### config.mk
export PLATFORM = ihp-sg13g2
export DESIGN_NAME = conv_tile_sched_flat
export DESIGN_NICKNAME = d
export VERILOG_FILES = /design/src/rtl/conv_tile_sched_if.sv /design/src/rtl/conv_tile_sched.sv /design/src/flat_wrapper.sv
export SDC_FILE = /design/constraint.sdc
export NUM_CORES = 1
export LEC_CHECK = 0
export CORE_MARGIN = 20
export CORE_UTILIZATION = 55
export DETAILED_ROUTE_END_ITERATION = 12
export DONT_BUFFER_PORTS = 1
export PLACE_DENSITY = 0.8
export SKIP_CTS_REPAIR_TIMING = 1
export SYNTH_ARGS = -nofsm -noshare
export SYNTH_HDL_FRONTEND = slang
export SYNTH_SLANG_ARGS = --single-unit
### constraint.sdc
create_clock -name clk -period 3.4 [get_ports clk]
set_input_delay 0.34 -clock clk [delete_from_list [all_inputs] [get_ports clk]]
set_output_delay 0.34 -clock clk [all_outputs]
set_load 0.1 [all_outputs]
### src/rtl/conv_tile_sched_if.sv
// Handshake bundle between the layer-level tile scheduler and its controller / conv_tile.
//   conv_start, conv_abort  : layer start / cancel requests into the scheduler
//   conv_tile_done          : per-tile completion pulse from conv_tile
//   conv_tile_start         : per-tile start pulse to conv_tile
//   tile_base_n/m/row/col   : coordinates of the current tile
//   tile_idx                : linear index of the current tile
//   conv_busy, conv_done    : layer status
// The master modport is the scheduler side. The slave modport is the controller/conv_tile side.
interface conv_tile_sched_if #(
   parameter int unsigned AW = 32
);
   logic          conv_start;
   logic          conv_abort;
   logic          conv_tile_done;
   logic          conv_tile_start;
   logic [AW-1:0] tile_base_n;
   logic [AW-1:0] tile_base_m;
   logic [AW-1:0] tile_base_row;
   logic [AW-1:0] tile_base_col;
   logic [AW-1:0] tile_idx;
   logic          conv_busy;
   logic          conv_done;

   modport master (
      input  conv_start, conv_abort, conv_tile_done,
      output conv_tile_start, tile_base_n, tile_base_m, tile_base_row, tile_base_col,
             tile_idx, conv_busy, conv_done
   );

   modport slave (
      output conv_start, conv_abort, conv_tile_done,
      input  conv_tile_start, tile_base_n, tile_base_m, tile_base_row, tile_base_col,
             tile_idx, conv_busy, conv_done
   );
endinterface

### src/rtl/conv_tile_sched.sv
// Layer tile scheduler: on conv_start, walks every (n, m, row, col) tile of an N x M x R x C
// layer. It issues one conv_tile_start per tile and waits for conv_tile_done before it
// advances. conv_done pulses after the last tile.
// Ports:
//   clk  clock
//   rst  synchronous active-high reset
//   bus  conv_tile_sched_if.master (start/abort/tile_done in; tile_start, bases, idx,
//        busy and done out). All outputs are registered.
// Loop order, innermost first: m, col, row, n.
module conv_tile_sched #(
   parameter int unsigned AW = 32,
   parameter int unsigned N  = 128,
   parameter int unsigned M  = 256,
   parameter int unsigned R  = 128,
   parameter int unsigned C  = 128,
   parameter int unsigned Tn = 16,
   parameter int unsigned Tm = 16,
   parameter int unsigned Tr = 64,
   parameter int unsigned Tc = 16,
   parameter int unsigned K  = 3,
   parameter int unsigned S  = 1
) (
   input  logic                clk,
   input  logic                rst,
   conv_tile_sched_if.master   bus
);
   localparam int unsigned TRK      = (Tr + S - K) / S;
   localparam int unsigned TCK      = (Tc + S - K) / S;
   localparam int unsigned RK       = (R + S - K) / S;
   localparam int unsigned CK       = (C + S - K) / S;
   localparam int unsigned NT       = (N + Tn - 1) / Tn;
   localparam int unsigned MT       = (M + Tm - 1) / Tm;
   localparam int unsigned RT       = (RK + TRK - 1) / TRK;
   localparam int unsigned CT       = (CK + TCK - 1) / TCK;
   localparam int unsigned TILE_NUM = NT * MT * RT * CT;

   localparam logic [AW-1:0] TileLast = AW'(TILE_NUM - 1);
   localparam logic [AW-1:0] MtLast   = AW'(MT - 1);
   localparam logic [AW-1:0] CtLast   = AW'(CT - 1);
   localparam logic [AW-1:0] RtLast   = AW'(RT - 1);
   localparam logic [AW-1:0] StepM    = AW'(Tm);
   localparam logic [AW-1:0] StepN    = AW'(Tn);
   localparam logic [AW-1:0] StepRow  = AW'(TRK * S);
   localparam logic [AW-1:0] StepCol  = AW'(TCK * S);
   localparam logic [AW-1:0] One      = AW'(1);

   typedef enum logic [1:0] {StIdle, StStart, StWait, StDone} state_e;

   state_e        state_q, state_d;
   logic [AW-1:0] n_q, n_d, m_q, m_d, row_q, row_d, col_q, col_d, idx_q, idx_d;
   // Per-dimension tile counters decide the wraps. This avoids comparing bases that
   // could overflow AW.
   logic [AW-1:0] cnt_m_q, cnt_m_d, cnt_col_q, cnt_col_d, cnt_row_q, cnt_row_d;
   logic          start_q, start_d, busy_q, busy_d, done_q, done_d;

   always_comb begin
      state_d   = state_q;
      n_d       = n_q;
      m_d       = m_q;
      row_d     = row_q;
      col_d     = col_q;
      idx_d     = idx_q;
      cnt_m_d   = cnt_m_q;
      cnt_col_d = cnt_col_q;
      cnt_row_d = cnt_row_q;
      unique case (state_q)
         StIdle: begin
            if (bus.conv_start) begin
               state_d = StStart;
               {n_d, m_d, row_d, col_d, idx_d} = '0;
               {cnt_m_d, cnt_col_d, cnt_row_d} = '0;
            end
         end
         StStart: begin
            // A tile_done arriving alongside the start pulse belongs to no tile and is ignored.
            state_d = StWait;
         end
         StWait: begin
            if (bus.conv_tile_done) begin
               if (idx_q == TileLast) begin
                  state_d = StDone;
               end else begin
                  state_d = StStart;
                  idx_d   = idx_q + One;
                  if (cnt_m_q == MtLast) begin
                     cnt_m_d = '0;
                     m_d     = '0;
                     if (cnt_col_q == CtLast) begin
                        cnt_col_d = '0;
                        col_d     = '0;
                        if (cnt_row_q == RtLast) begin
                           cnt_row_d = '0;
                           row_d     = '0;
                           n_d       = n_q + StepN;
                        end else begin
                           cnt_row_d = cnt_row_q + One;
                           row_d     = row_q + StepRow;
                        end
                     end else begin
                        cnt_col_d = cnt_col_q + One;
                        col_d     = col_q + StepCol;
                     end
                  end else begin
                     cnt_m_d = cnt_m_q + One;
                     m_d     = m_q + StepM;
                  end
               end
            end
         end
         StDone: begin
            state_d = StIdle;
         end
         default: state_d = StIdle;
      endcase
      // Abort overrides any tile_done taken above. In idle it has no effect.
      if (bus.conv_abort && state_q != StIdle) begin
         state_d = StIdle;
         {n_d, m_d, row_d, col_d, idx_d} = '0;
         {cnt_m_d, cnt_col_d, cnt_row_d} = '0;
      end
      // The output flags follow the state being entered, so they are registered.
      start_d = (state_d == StStart);
      busy_d  = (state_d == StStart) || (state_d == StWait);
      done_d  = (state_d == StDone);
   end

   always_ff @(posedge clk) begin
      if (rst) begin
         state_q   <= StIdle;
         n_q       <= '0;
         m_q       <= '0;
         row_q     <= '0;
         col_q     <= '0;
         idx_q     <= '0;
         cnt_m_q   <= '0;
         cnt_col_q <= '0;
         cnt_row_q <= '0;
         start_q   <= 1'b0;
         busy_q    <= 1'b0;
         done_q    <= 1'b0;
      end else begin
         state_q   <= state_d;
         n_q       <= n_d;
         m_q       <= m_d;
         row_q     <= row_d;
         col_q     <= col_d;
         idx_q     <= idx_d;
         cnt_m_q   <= cnt_m_d;
         cnt_col_q <= cnt_col_d;
         cnt_row_q <= cnt_row_d;
         start_q   <= start_d;
         busy_q    <= busy_d;
         done_q    <= done_d;
      end
   end

   assign bus.conv_tile_start = start_q;
   assign bus.conv_busy       = busy_q;
   assign bus.conv_done       = done_q;
   assign bus.tile_base_n     = n_q;
   assign bus.tile_base_m     = m_q;
   assign bus.tile_base_row   = row_q;
   assign bus.tile_base_col   = col_q;
   assign bus.tile_idx        = idx_q;
endmodule
### src/flat_wrapper.sv
// flat-port wrapper written by rule: the top's interface ports become plain ports
module conv_tile_sched_flat 
#(
   parameter int unsigned AW = 32,
   parameter int unsigned N  = 128,
   parameter int unsigned M  = 256,
   parameter int unsigned R  = 128,
   parameter int unsigned C  = 128,
   parameter int unsigned Tn = 16,
   parameter int unsigned Tm = 16,
   parameter int unsigned Tr = 64,
   parameter int unsigned Tc = 16,
   parameter int unsigned K  = 3,
   parameter int unsigned S  = 1
)
  (clk, rst, bus_conv_start, bus_conv_abort, bus_conv_tile_done, bus_conv_tile_start, bus_tile_base_n, bus_tile_base_m, bus_tile_base_row, bus_tile_base_col, bus_tile_idx, bus_conv_busy, bus_conv_done);
  conv_tile_sched_if #(.AW(AW)) bus_i ();
  input  logic clk;
  input  logic rst;
  input wire logic [$bits(bus_i.conv_start)-1:0] bus_conv_start;
  input wire logic [$bits(bus_i.conv_abort)-1:0] bus_conv_abort;
  input wire logic [$bits(bus_i.conv_tile_done)-1:0] bus_conv_tile_done;
  output wire logic [$bits(bus_i.conv_tile_start)-1:0] bus_conv_tile_start;
  output wire logic [$bits(bus_i.tile_base_n)-1:0] bus_tile_base_n;
  output wire logic [$bits(bus_i.tile_base_m)-1:0] bus_tile_base_m;
  output wire logic [$bits(bus_i.tile_base_row)-1:0] bus_tile_base_row;
  output wire logic [$bits(bus_i.tile_base_col)-1:0] bus_tile_base_col;
  output wire logic [$bits(bus_i.tile_idx)-1:0] bus_tile_idx;
  output wire logic [$bits(bus_i.conv_busy)-1:0] bus_conv_busy;
  output wire logic [$bits(bus_i.conv_done)-1:0] bus_conv_done;
  assign bus_i.conv_start = bus_conv_start;
  assign bus_i.conv_abort = bus_conv_abort;
  assign bus_i.conv_tile_done = bus_conv_tile_done;
  assign bus_conv_tile_start = bus_i.conv_tile_start;
  assign bus_tile_base_n = bus_i.tile_base_n;
  assign bus_tile_base_m = bus_i.tile_base_m;
  assign bus_tile_base_row = bus_i.tile_base_row;
  assign bus_tile_base_col = bus_i.tile_base_col;
  assign bus_tile_idx = bus_i.tile_idx;
  assign bus_conv_busy = bus_i.conv_busy;
  assign bus_conv_done = bus_i.conv_done;
  conv_tile_sched #(.AW(AW), .N(N), .M(M), .R(R), .C(C), .Tn(Tn), .Tm(Tm), .Tr(Tr), .Tc(Tc), .K(K), .S(S)) u_core (.clk(clk), .rst(rst), .bus(bus_i));
endmodule
-- Yosys cells after proc, flatten, opt, wreduce, memory -nomap -nowiden
Cells that the tools add are included.
- output and inout bits: 163
- register bits after elaboration: 261
- word-level logic and storage cells: 91
- input bits: 5
- add/subtract/negate cells: 8
- eq/ne operators: 16
- reductions and logical operators: 10
- multiplexer cells: 45
- operators by type and width (operator ; number):
    $mux 32 ; 32
    $pmux 32 s2 ; 8
    $add 32x1->32 const B ; 4
    $add 32x5->32 const B ; 2
    $eq 32x4->1 const B ; 2
    $add 32x4->32 const B ; 1
    $add 32x6->32 const B ; 1
    $eq 32x12->1 const B ; 1
    $eq 32x2->1 const B ; 1
    $eq 2x2->1 const B ; 4
    $mux 2 ; 4
    $pmux 2 s4 ; 1
    $reduce_and 7->1 ; 1
    $ne 2x1->1 const B ; 3
    $ne 2x2->1 const B ; 3
    $reduce_and 6->1 ; 1
    $reduce_and 5->1 ; 1
    $eq 2x1->1 const B ; 2
    $reduce_and 4->1 ; 1
    $reduce_bool 2->1 ; 2
    $logic_not 2->1 ; 1
    $reduce_or 2->1 ; 1
    $logic_and 1x1->1 ; 1
    $logic_or 1x1->1 ; 1

-- Logic depth before layout (Yosys ltp)
Gate-level depths: netlist (run 1).
- depth after elaboration: 7
- mapped depth: 12
- gate-level depth less buffers: 7

-- Worst setup path before layout (run 1)
OpenSTA, ideal clock, no wires.
- path type: register -> register
- start: register u_core.row_q[11] (netlist: u_core.bus.tile_base_row[11])
- end: register u_core.row_q[31] (netlist: u_core.bus.tile_base_row[31])
- setup time: 0.126 ns
- slack: 1.477 ns
- data required time: 3.274 ns
- arrival time: 1.797 ns
- stages on the path, launching flop included: 9
- path buffers: 1
- period minus slack after synthesis: 1.923 ns
- path through: dfrbpq_1 -> and4_1 -> nand4_1 -> nor4_2 -> and4_1 -> buf_1 -> nand4_1 -> or3_1 -> a21oi_1
- longest elaborated chain between the ends: 7
- ends and longest elaborated chain (what ; line ; text):
    from (decl) ; conv_tile_sched.sv:50 ; logic [AW-1:0] n_q, n_d, m_q, m_d, row_q, row_d, col_q, col_d, idx_q, idx_d;
    from (signal assigned) ; conv_tile_sched.sv:145 ; row_q <= row_d;
    $add 32x6->32 ; conv_tile_sched.sv:97 ; row_d = row_q + StepRow;
    $mux 32 ; conv_tile_sched.sv:91 ; if (cnt_row_q == RtLast) begin
    $mux 32 ; conv_tile_sched.sv:88 ; if (cnt_col_q == CtLast) begin
    $mux 32 ; conv_tile_sched.sv:85 ; if (cnt_m_q == MtLast) begin
    $mux 32 ; conv_tile_sched.sv:80 ; if (idx_q == TileLast) begin
    $mux 32 ; conv_tile_sched.sv:79 ; if (bus.conv_tile_done) begin
    $pmux 32 s2 ; conv_tile_sched.sv:66 ; unique case (state_q)
No other way between the ends. The select of a mux whose other input is x is not followed.
A chain may end at the register's enable or synchronous reset.

-- Worst setup path after layout (run 1)
- start: register u_core.idx_q[4] (netlist: u_core.bus.tile_idx[4])
- end: register u_core.col_q[28] (netlist: u_core.bus.tile_base_col[28])
- longest elaborated chain between the ends: 3
- ends and longest elaborated chain (what ; line ; text):
    from (decl) ; conv_tile_sched.sv:50 ;
    from (signal assigned) ; conv_tile_sched.sv:147 ; idx_q <= idx_d;
    $eq 32x12->1 ; conv_tile_sched.sv:80 ;
    $ne 2x2->1 (no source line) ; -- ;
    $reduce_and 5->1 (no source line) ; -- ;
    to (signal assigned) ; conv_tile_sched.sv:146 ; col_q <= col_d;
    to (decl) ; conv_tile_sched.sv:50 ;
No other way between the ends.

==> reports/results.txt, run 1 <==
Routed via count - 11800
CTS tree - done
Dpl hpwl - 38000 um
CP max FO - 8
Count of final setup violators - 0
Final wirelength - 49200 um
Total GRT Usage - 9.72%
Status - completed
Cell row count - 56
Clock sinks - 251
Diodes inserted - 0
Vias per cell - 6.28
Arrival time at the worst endpoint - 2.63 ns
Die H - 256 um
Fill cells - 2264
CP Capture Type - flip-flop
Detailed router's first-iteration violation count - 702
Worst VDD drop - 2.70 mV
Leakage - 1.20 uW
Post-route insts no fill - 1878
Hold Path Class - reg2reg
Slew Viols, Final - 0
Synth warn - 1
Cell with the most instances after synthesis - dfrbpq_1
Drt drc - 0
Gr ovfl total - 0
CP required - 3.56 ns
Register area - 12300 um2
Placer congestion estimate - 0.525
Area Growth Syn to Fin - 11.8%
Core box area - 45600 um2
Tapcells - 0
Share of layout cells above drive strength 1 - 3.09%
Synth cell types - 36
Synthesized area - 25600 um2
Die ar. - 65500 um2
Clk buf depth - 3
Max_slew headroom - 75.8%
Startpoint Class - flip-flop
Routed len/inst - 26.2 um
Post-synth top area share - 48.0%
Unrepaired setup endpoints after global routing - no
Max_cap viols - 0
CTS buffer count - 41
Die Span X - 256 um
Initial antenna violation count - 0
Ys flop type - dfrbpq_1
Critical path class - reg2reg
Clock-pin slew of the registers on the worst-case setup and hold paths - 0.03 ns
Fin. Hold Viols - 0
Multi-input gate area - 11700 um2
F_max - 405 MHz
Fin crit share - 72.6%
Post-layout nets - 1884
Worst-Margin Slew - 0.607 ns
ANT nets after route - 0
Dpl cells - 1836
Synth top area cells - dfrbpq_1, xor2_1, nor2_1
Max-fanout violation count - 0
Number of I/O pins - 168
Pre-antenna DRT Iters - 5
Mapped Cells - 1614
Vias in the first global route - 11500
H-tree lvl count - 3
Initial Utilization - 56.2%
Minimum clock period - 2.47 ns
Power Dens Cells - 238 nW/um2
Seq cells post-synth - 251
Clk_skew - 0.00669 ns
Root Buffer - buf_8
Top cells by count, synth - dfrbpq_1, nor2_1, o21ai_1, nand4_1, nand2_1
Avg Inst Size Synth - 15.9 um2
Clock Latency Late Sink - 0.29 ns
Part of the Yosys area used for sequential elements - 48.0%
Synth area leader - dfrbpq_1
Sum of negative setup slack - 0 ns
Largest net degree at the start of global routing - 9
Port bufs - 0
First-pass GRT wire length - 77000 um
## path summary, 6_finish.rpt
path / start / endpoint / slack, ns / cells past startpoint
worst min register to register: u_core.cnt_col_q[11] / u_core.cnt_col_q[11] / 0.31 / 2
worst max-delay path: u_core.bus.tile_idx[4] / u_core.bus.tile_base_col[28] / 0.93 / 9
worst min-delay path: u_core.cnt_col_q[11] / u_core.cnt_col_q[11] / 0.31 / 2
worst max register to register: u_core.bus.tile_idx[4] / u_core.bus.tile_base_col[28] / 0.93 / 9
## layout by cell type (no fill, tap or decap), drive strengths merged, types with 10 or more instances in the layout
cell type,Yosys,routed
or4,10,10
nand2b,10,10
xnor2,28,28
or2,12,12
nand2,103,103
nand4,103,103
nor4,47,47
a21oi,91,91
nor3,39,39
and2,60,60
and3,38,38
xor2,96,96
nand3,73,73
dfrbpq,251,251
or3,15,15
a22oi,10,10
nand3b,16,16
buf,162,167
nor2b,17,17
tiehi,1,251
o21ai,144,144
tielo,1,10
a21o,20,20
and4,30,30
inv,39,39
nor2,192,192
## stage by stage
step | hold slack, ns | util (%) | power [uW] | cell area, um2 | setup slack, ns
floorplan | 0.280 | - | 4330 | 27500 | 1.48
global placement | 0.299 | 59.1 | 4380 | 27000 | 1.01
CTS | 0.299 | 62.9 | 6840 | 28700 | 0.900
finish | 0.309 | 62.9 | 6820 | 28700 | 0.932
global route | 0.313 | 62.9 | 6980 | 28700 | 0.699
detailed placement | 0.304 | 59.1 | 4390 | 27000 | 0.932
## cell families after synthesis
| group | share of synthesized area [%] |
|---|---|
| xor+xnor | 7.02 |
| flops | 48.0 |
| mux | 0.212 |
| buf+inv | 6.52 |
| compound gates | 9.92 |
| simple gates | 28.3 |
| other cells | 0.0566 |
## power breakdown
group / internal, uW / switching (uW) / total, uW
combinational: 60.0 / 250 / 310
sequential: 4020 / 34.9 / 4050
clock: 1600 / 856 / 2460
## critical path, stage by stage (launching register included)
cell and delay, ns:
dfrbpq_1 0.50, nand2_1 0.18, nor4_2 0.38, a221oi_1 0.22, buf_1 0.19, a21o_1 0.22, buf_1 0.17, buf_1 0.18
buf_1 0.18, nor2_1 0.10
## area by class of cell
| class | count | area share, % |
|---|---|---|
| Clock buffer | 42 | 5.96 |
| Tie cell | 261 | 6.61 |
| Inverter | 39 | 0.740 |
| Timing Repair Buffer | 125 | 3.16 |
| Multi-Input combinational cell | 1160 | 40.6 |
| Sequential cell | 251 | 42.9 |
## routing by layer
layer | wire length [um] | vias up | global-route usage [%]
Metal5 | 49 | - | 0
Metal4 | 1790 | 7 | 0.133
Metal3 | 21100 | 358 | 15.1
Metal2 | 26300 | 5363 | 24.7
Metal1 | - | 6072 | -
## flip-flops by register name, summed over array words and instances (netlist names)
register / flops
u_core.bus.tile_idx: 32
u_core.cnt_col_q: 32
u_core.cnt_m_q: 32
u_core.cnt_row_q: 32
u_core.bus.tile_base_col: 31
u_core.bus.tile_base_row: 31
u_core.bus.tile_base_m: 28
u_core.bus.tile_base_n: 28
u_core.state_q: 2
u_core.bus.conv_busy: 1
u_core.bus.conv_done: 1
u_core.bus.conv_tile_start: 1
No activity file was read; power rests on OpenSTA's default activity.
==> inputs of run 2 (changes only) <==
clock period = 2.6 ns   (was 3.4 ns; I/O delays follow)
==> run 2 against run 1 <==
Effect of this change:
- global-route usage increased by 0.33 points
- power increased by 31%
- fmax increased by 8.8%
- cell count increased by 4.6%
- hold slack got worse by 0.12 ns
- critical path type unchanged
- largest power group unchanged
==> reports/results.txt, run 2 (synthesis gave the netlist of run 1 again) <==
Status - completed
Register area - 12300 um2
Worst-Margin Slew - 0.564 ns
Initial antenna violation count - 0
Clock-pin slew of the registers on the worst-case setup and hold paths - 0.03 ns
Initial Utilization - 56.2%
CP Capture Type - flip-flop
Startpoint Class - flip-flop
Die H - 256 um
Diodes inserted - 0
Grt Metal2 use - 25.6%
Sum of negative setup slack - 0 ns
Area Growth Syn to Fin - 14.3%
Fin. Hold Viols - 0
Fin crit share - 87.3%
Cell row count - 56
CP max FO - 8
Commonest non-fill, non-tap cells in the layout - dfrbpq_1, tiehi, buf_1
Fin Hold WS - 0.185 ns
Gr ovfl total - 0
Placer congestion estimate - 0.529
Arrival time at the worst endpoint - 2.43 ns
Crit path from - u_core.state_q[1]
Die ar. - 65500 um2
Reg2reg path depth - 10
Number of I/O pins - 168
Tapcells - 0
Dpl hpwl - 39300 um
Pre-CTS setup slack - 0.381 ns
Design Power - 8930 uW
Port bufs - 0
Max-fanout violation count - 0
R2R Path Start - u_core.state_q[1]
ANT nets after route - 0
Fill cells - 2262
Post-layout nets - 1971
CTS buffer count - 41
Drt drc - 0
Largest net degree at the start of global routing - 9
First-pass GRT wire length - 79500 um
Count of final setup violators - 0
CP required - 2.76 ns
Root Buffer - buf_8
Share of layout cells above drive strength 1 - 3.00%
Vias in the first global route - 12000
Critical Path End - u_core.cnt_m_q[21]
Clock Latency Late Sink - 0.30 ns
Hold Path Class - in2reg
Vias per cell - 6.21
Detailed router's first-iteration violation count - 895
H-tree lvl count - 3
Clock sinks - 251
Leakage - 1.16 uW
GRT Metal3 Usage - 15.2%
Total GRT Usage - 10.0%
R2R Path End - u_core.cnt_m_q[21]
Metal4 usage - 0.614%
Slew Viols, Final - 0
Clk_skew - 0.0119 ns
Clk buf depth - 3
F_max - 441 MHz
CTS tree - done
Multi-input gate area - 11700 um2
Minimum clock period - 2.27 ns
Routed len/inst - 25.7 um
R2r setup slk - 0.33 ns
Final wirelength - 50500 um
Die Span X - 256 um
Critical path class - reg2reg
Max_slew headroom - 77.5%
Top Usage Layer GRT - Metal2
Worst VDD drop - 7.10 mV
Routed via count - 12200
Power Dens Cells - 305 nW/um2
Pre-antenna DRT Iters - 5
Unrepaired setup endpoints after global routing - no
Worst setup margin - 0.331 ns
Core box area - 45600 um2
Max_cap viols - 0
## run 2: cell count changes in the layout (fill, tap and decap cells not counted)
cell   previous run  this run
buf_2             0         1
buf_1           125       211
## run 2: power breakdown
part	internal (uW)	switching, uW
clock	2100	1120
combinational	83.6	346
sequential	5250	31.7
## run 2: routing by layer
layer	wire length, um	up-vias
Metal4	2450	10
Metal5	37	-
Metal1	-	6255
Metal3	21600	414
Metal2	26400	5519
## run 2: stage by stage
stage	utilization (%)	area, um2	cells
after floorplan	-	27500	1873
after global placement	60.5	27600	1923
after detailed placement	60.5	27600	1923
after CTS	64.2	29300	1965
after global routing	64.2	29300	1965
final	64.2	29300	1965
## run 2: cell type report
class / instances / area share, %
Sequential cell: 251 / 42.0
Multi-Input combinational cell: 1160 / 39.8
Tie cell: 261 / 6.46
Clock buffer: 42 / 5.83
Timing Repair Buffer: 212 / 5.26
Inverter: 39 / 0.724
## run 2: critical path: stages, from the launching register on
cell	delay, ns
dfrbpq_1	0.24
nor2b_1	0.25
nand3_1	0.24
nor4_2	0.29
buf_1	0.24
or3_1	0.20
buf_1	0.19
buf_1	0.22
nor2_1	0.09
o21ai_1	0.10
o21ai_1	0.07
## run 2: how the worst min path moves through the flow
stage                         start                   end  depth (start not counted)
2_1_floorplan  u_core.cnt_col_q[11]  u_core.cnt_col_q[11]                          2
3_3_place_gp     u_core.cnt_m_q[30]    u_core.cnt_m_q[30]                          1
3_5_place_dp     u_core.cnt_m_q[30]    u_core.cnt_m_q[30]                          1
4_1_cts                         rst     u_core.state_q[0]                          2
5_1_grt                         rst     u_core.state_q[0]                          2
6_report                        rst     u_core.state_q[0]                          2
==> inputs of run 3 (changes only) <==
MAX_ROUTING_LAYER = Metal4   (was unset)
==> run 3 against run 2 <==
Effect of this change:
- hold slack about the same
- worst setup slack got worse by 0.030 ns
- largest cell class unchanged
- die area did not move
- core utilization is the same
- clock skew hardly changed
- first-iteration DRC count rose by 1.7%
- register-to-register slack worse by 0.03 ns
- clock-buffer cell count did not move
- fmax decreased by 1.3%
- largest power group unchanged
- cell count did not move
- combinational power about the same
- power barely moved
==> reports/results.txt, run 3 (synthesis gave the netlist of run 1 again) <==
Power Dens Cells - 305 nW/um2
Max_slew headroom - 77.5%
Die H - 256 um
Dpl hpwl - 39300 um
Routed via count - 12200
Port bufs - 0
Routed len/inst - 25.7 um
Metal3 WL - 21500 um
Largest net degree at the start of global routing - 9
Initial antenna violation count - 0
Sw Ratio - 16.8%
CP max-delay cell - nor4_2
Vias in the first global route - 12000
Diodes inserted - 0
Combinational group share of total power - 4.8%
CTS buffer count - 41
Pre-antenna DRT Iters - 5
Clock sinks - 251
Sw power - 1500 uW
Total GRT Usage - 13.9%
R2r setup slk - 0.30 ns
Crit path from - u_core.state_q[1]
Tapcells - 0
Die Span X - 256 um
Slew Viols, Final - 0
Crit path top cell by count - buf_1
ANT nets after route - 0
Minimum clock period - 2.30 ns
Critical path class - reg2reg
Metal4 WL - 2590 um
First-pass GRT wire length - 79500 um
F_max - 435 MHz
Vias per cell - 6.20
Cell row count - 56
Clk_skew - 0.0119 ns
CTS tree - done
Clock-pin slew of the registers on the worst-case setup and hold paths - 0.02 ns
Area Growth Syn to Fin - 14.3%
Core box area - 45600 um2
Fin crit share - 88.4%
Status - completed
Arrival time at the worst endpoint - 2.46 ns
Fin. Hold Viols - 0
Max-fanout violation count - 0
H-tree lvl count - 3
Critical-path cell list - nor2b_1, nand3_1, nor4_2, buf_1, or3_1, buf_1, buf_1, nor2_1, o21ai_1, o21ai_1
Crit-path max cell delay - 0.31 ns
Count of final setup violators - 0
Detailed router's first-iteration violation count - 910
Commonest non-fill, non-tap cells in the layout - dfrbpq_1, tiehi, buf_1
CP max FO - 8
Gr ovfl total - 0
Fill cells - 2262
CP Capture Type - flip-flop
Hold Path Class - in2reg
Unrepaired setup endpoints after global routing - no
Reg2reg path depth - 10
Wl on Metal2 - 26300 um
Initial Utilization - 56.2%
R2R Path End - u_core.cnt_m_q[21]
Number of I/O pins - 168
Internal power - 7430 uW
Final wirelength - 50400 um
Sum of negative setup slack - 0 ns
Root Buffer - buf_8
Share of layout cells above drive strength 1 - 3.00%
Reg power frac - 59.2%
Startpoint Class - flip-flop
Die ar. - 65500 um2
Critical Path End - u_core.cnt_m_q[21]
Max_cap viols - 0
Worst VDD drop - 7.14 mV
Portion of total power attributed to the clock network - 36.0%
Drt drc - 0
CP required - 2.76 ns
Placer congestion estimate - 0.658
Post-layout nets - 1971
Worst-Margin Slew - 0.563 ns
Fin Hold WS - 0.185 ns
Clk buf depth - 3
R2R Path Start - u_core.state_q[1]
Clock Latency Late Sink - 0.30 ns
Leakage - 1.16 uW
==> run 3: cell counts in the layout (fill, tap and decap cells not counted) <==
No cell type changed its count.
==> run 3: worst min-delay path by stage <==
stage	from	to	slack, ns	depth (start not counted)
2_1_floorplan	u_core.cnt_col_q[11]	u_core.cnt_col_q[11]	0.28	2
3_3_place_gp	u_core.cnt_m_q[30]	u_core.cnt_m_q[30]	0.31	1
3_5_place_dp	u_core.cnt_m_q[30]	u_core.cnt_m_q[30]	0.30	1
4_1_cts	rst	u_core.state_q[0]	0.17	2
5_1_grt	rst	u_core.state_q[0]	0.18	2
6_report	rst	u_core.state_q[0]	0.18	2
==> run 3: power groups by stage <==
stage | clock network, uW | logic [uW] | registers, uW
after floorplan | 0 | 316 | 5350
after global placement | 0 | 408 | 5330
after detailed placement | 0 | 418 | 5330
after CTS | 3240 | 420 | 5290
after global routing | 3370 | 477 | 5290
final | 3220 | 430 | 5290
==> run 3: final cells by class <==
type	instances	area, um2	area share, %
clock buffers	42	1710	5.83
multi-input cells	1160	11700	39.8
flip-flops and latches	251	12300	42.0
repair buffers	212	1540	5.26
inverters	39	212	0.724
tie cells	261	1890	6.46
==> run 3: per-layer routing <==
layer	part of all wire (%)	global-route usage (%)	vias to the layer above
Metal5	0	-	-
Metal4	5.1	0.614	0
Metal3	43	15.2	471
Metal1	-	-	6241
Metal2	52	25.5	5463
==> run 3: stage by stage <==
stage / utilization, % / total power, uW / instances / setup slack, ns / instance area [um2]
after global routing: 64.2 / 9130 / 1965 / 0.138 / 29300
after floorplan: - / 5660 / 1873 / 0.677 / 27500
after CTS: 64.2 / 8950 / 1965 / 0.343 / 29300
after detailed placement: 60.5 / 5750 / 1923 / 0.381 / 27600
after global placement: 60.5 / 5740 / 1923 / 0.456 / 27600
final: 64.2 / 8930 / 1965 / 0.301 / 29300
==> run 3: critical path: cells and delay by family, from the launching register on <==
family | cells | cell delay (ns)
AOI/OAI and AO/OA | 2 | 0.17
buffers and inverters | 3 | 0.64
DFF | 1 | 0.24
and+or+nand+nor | 5 | 1.11
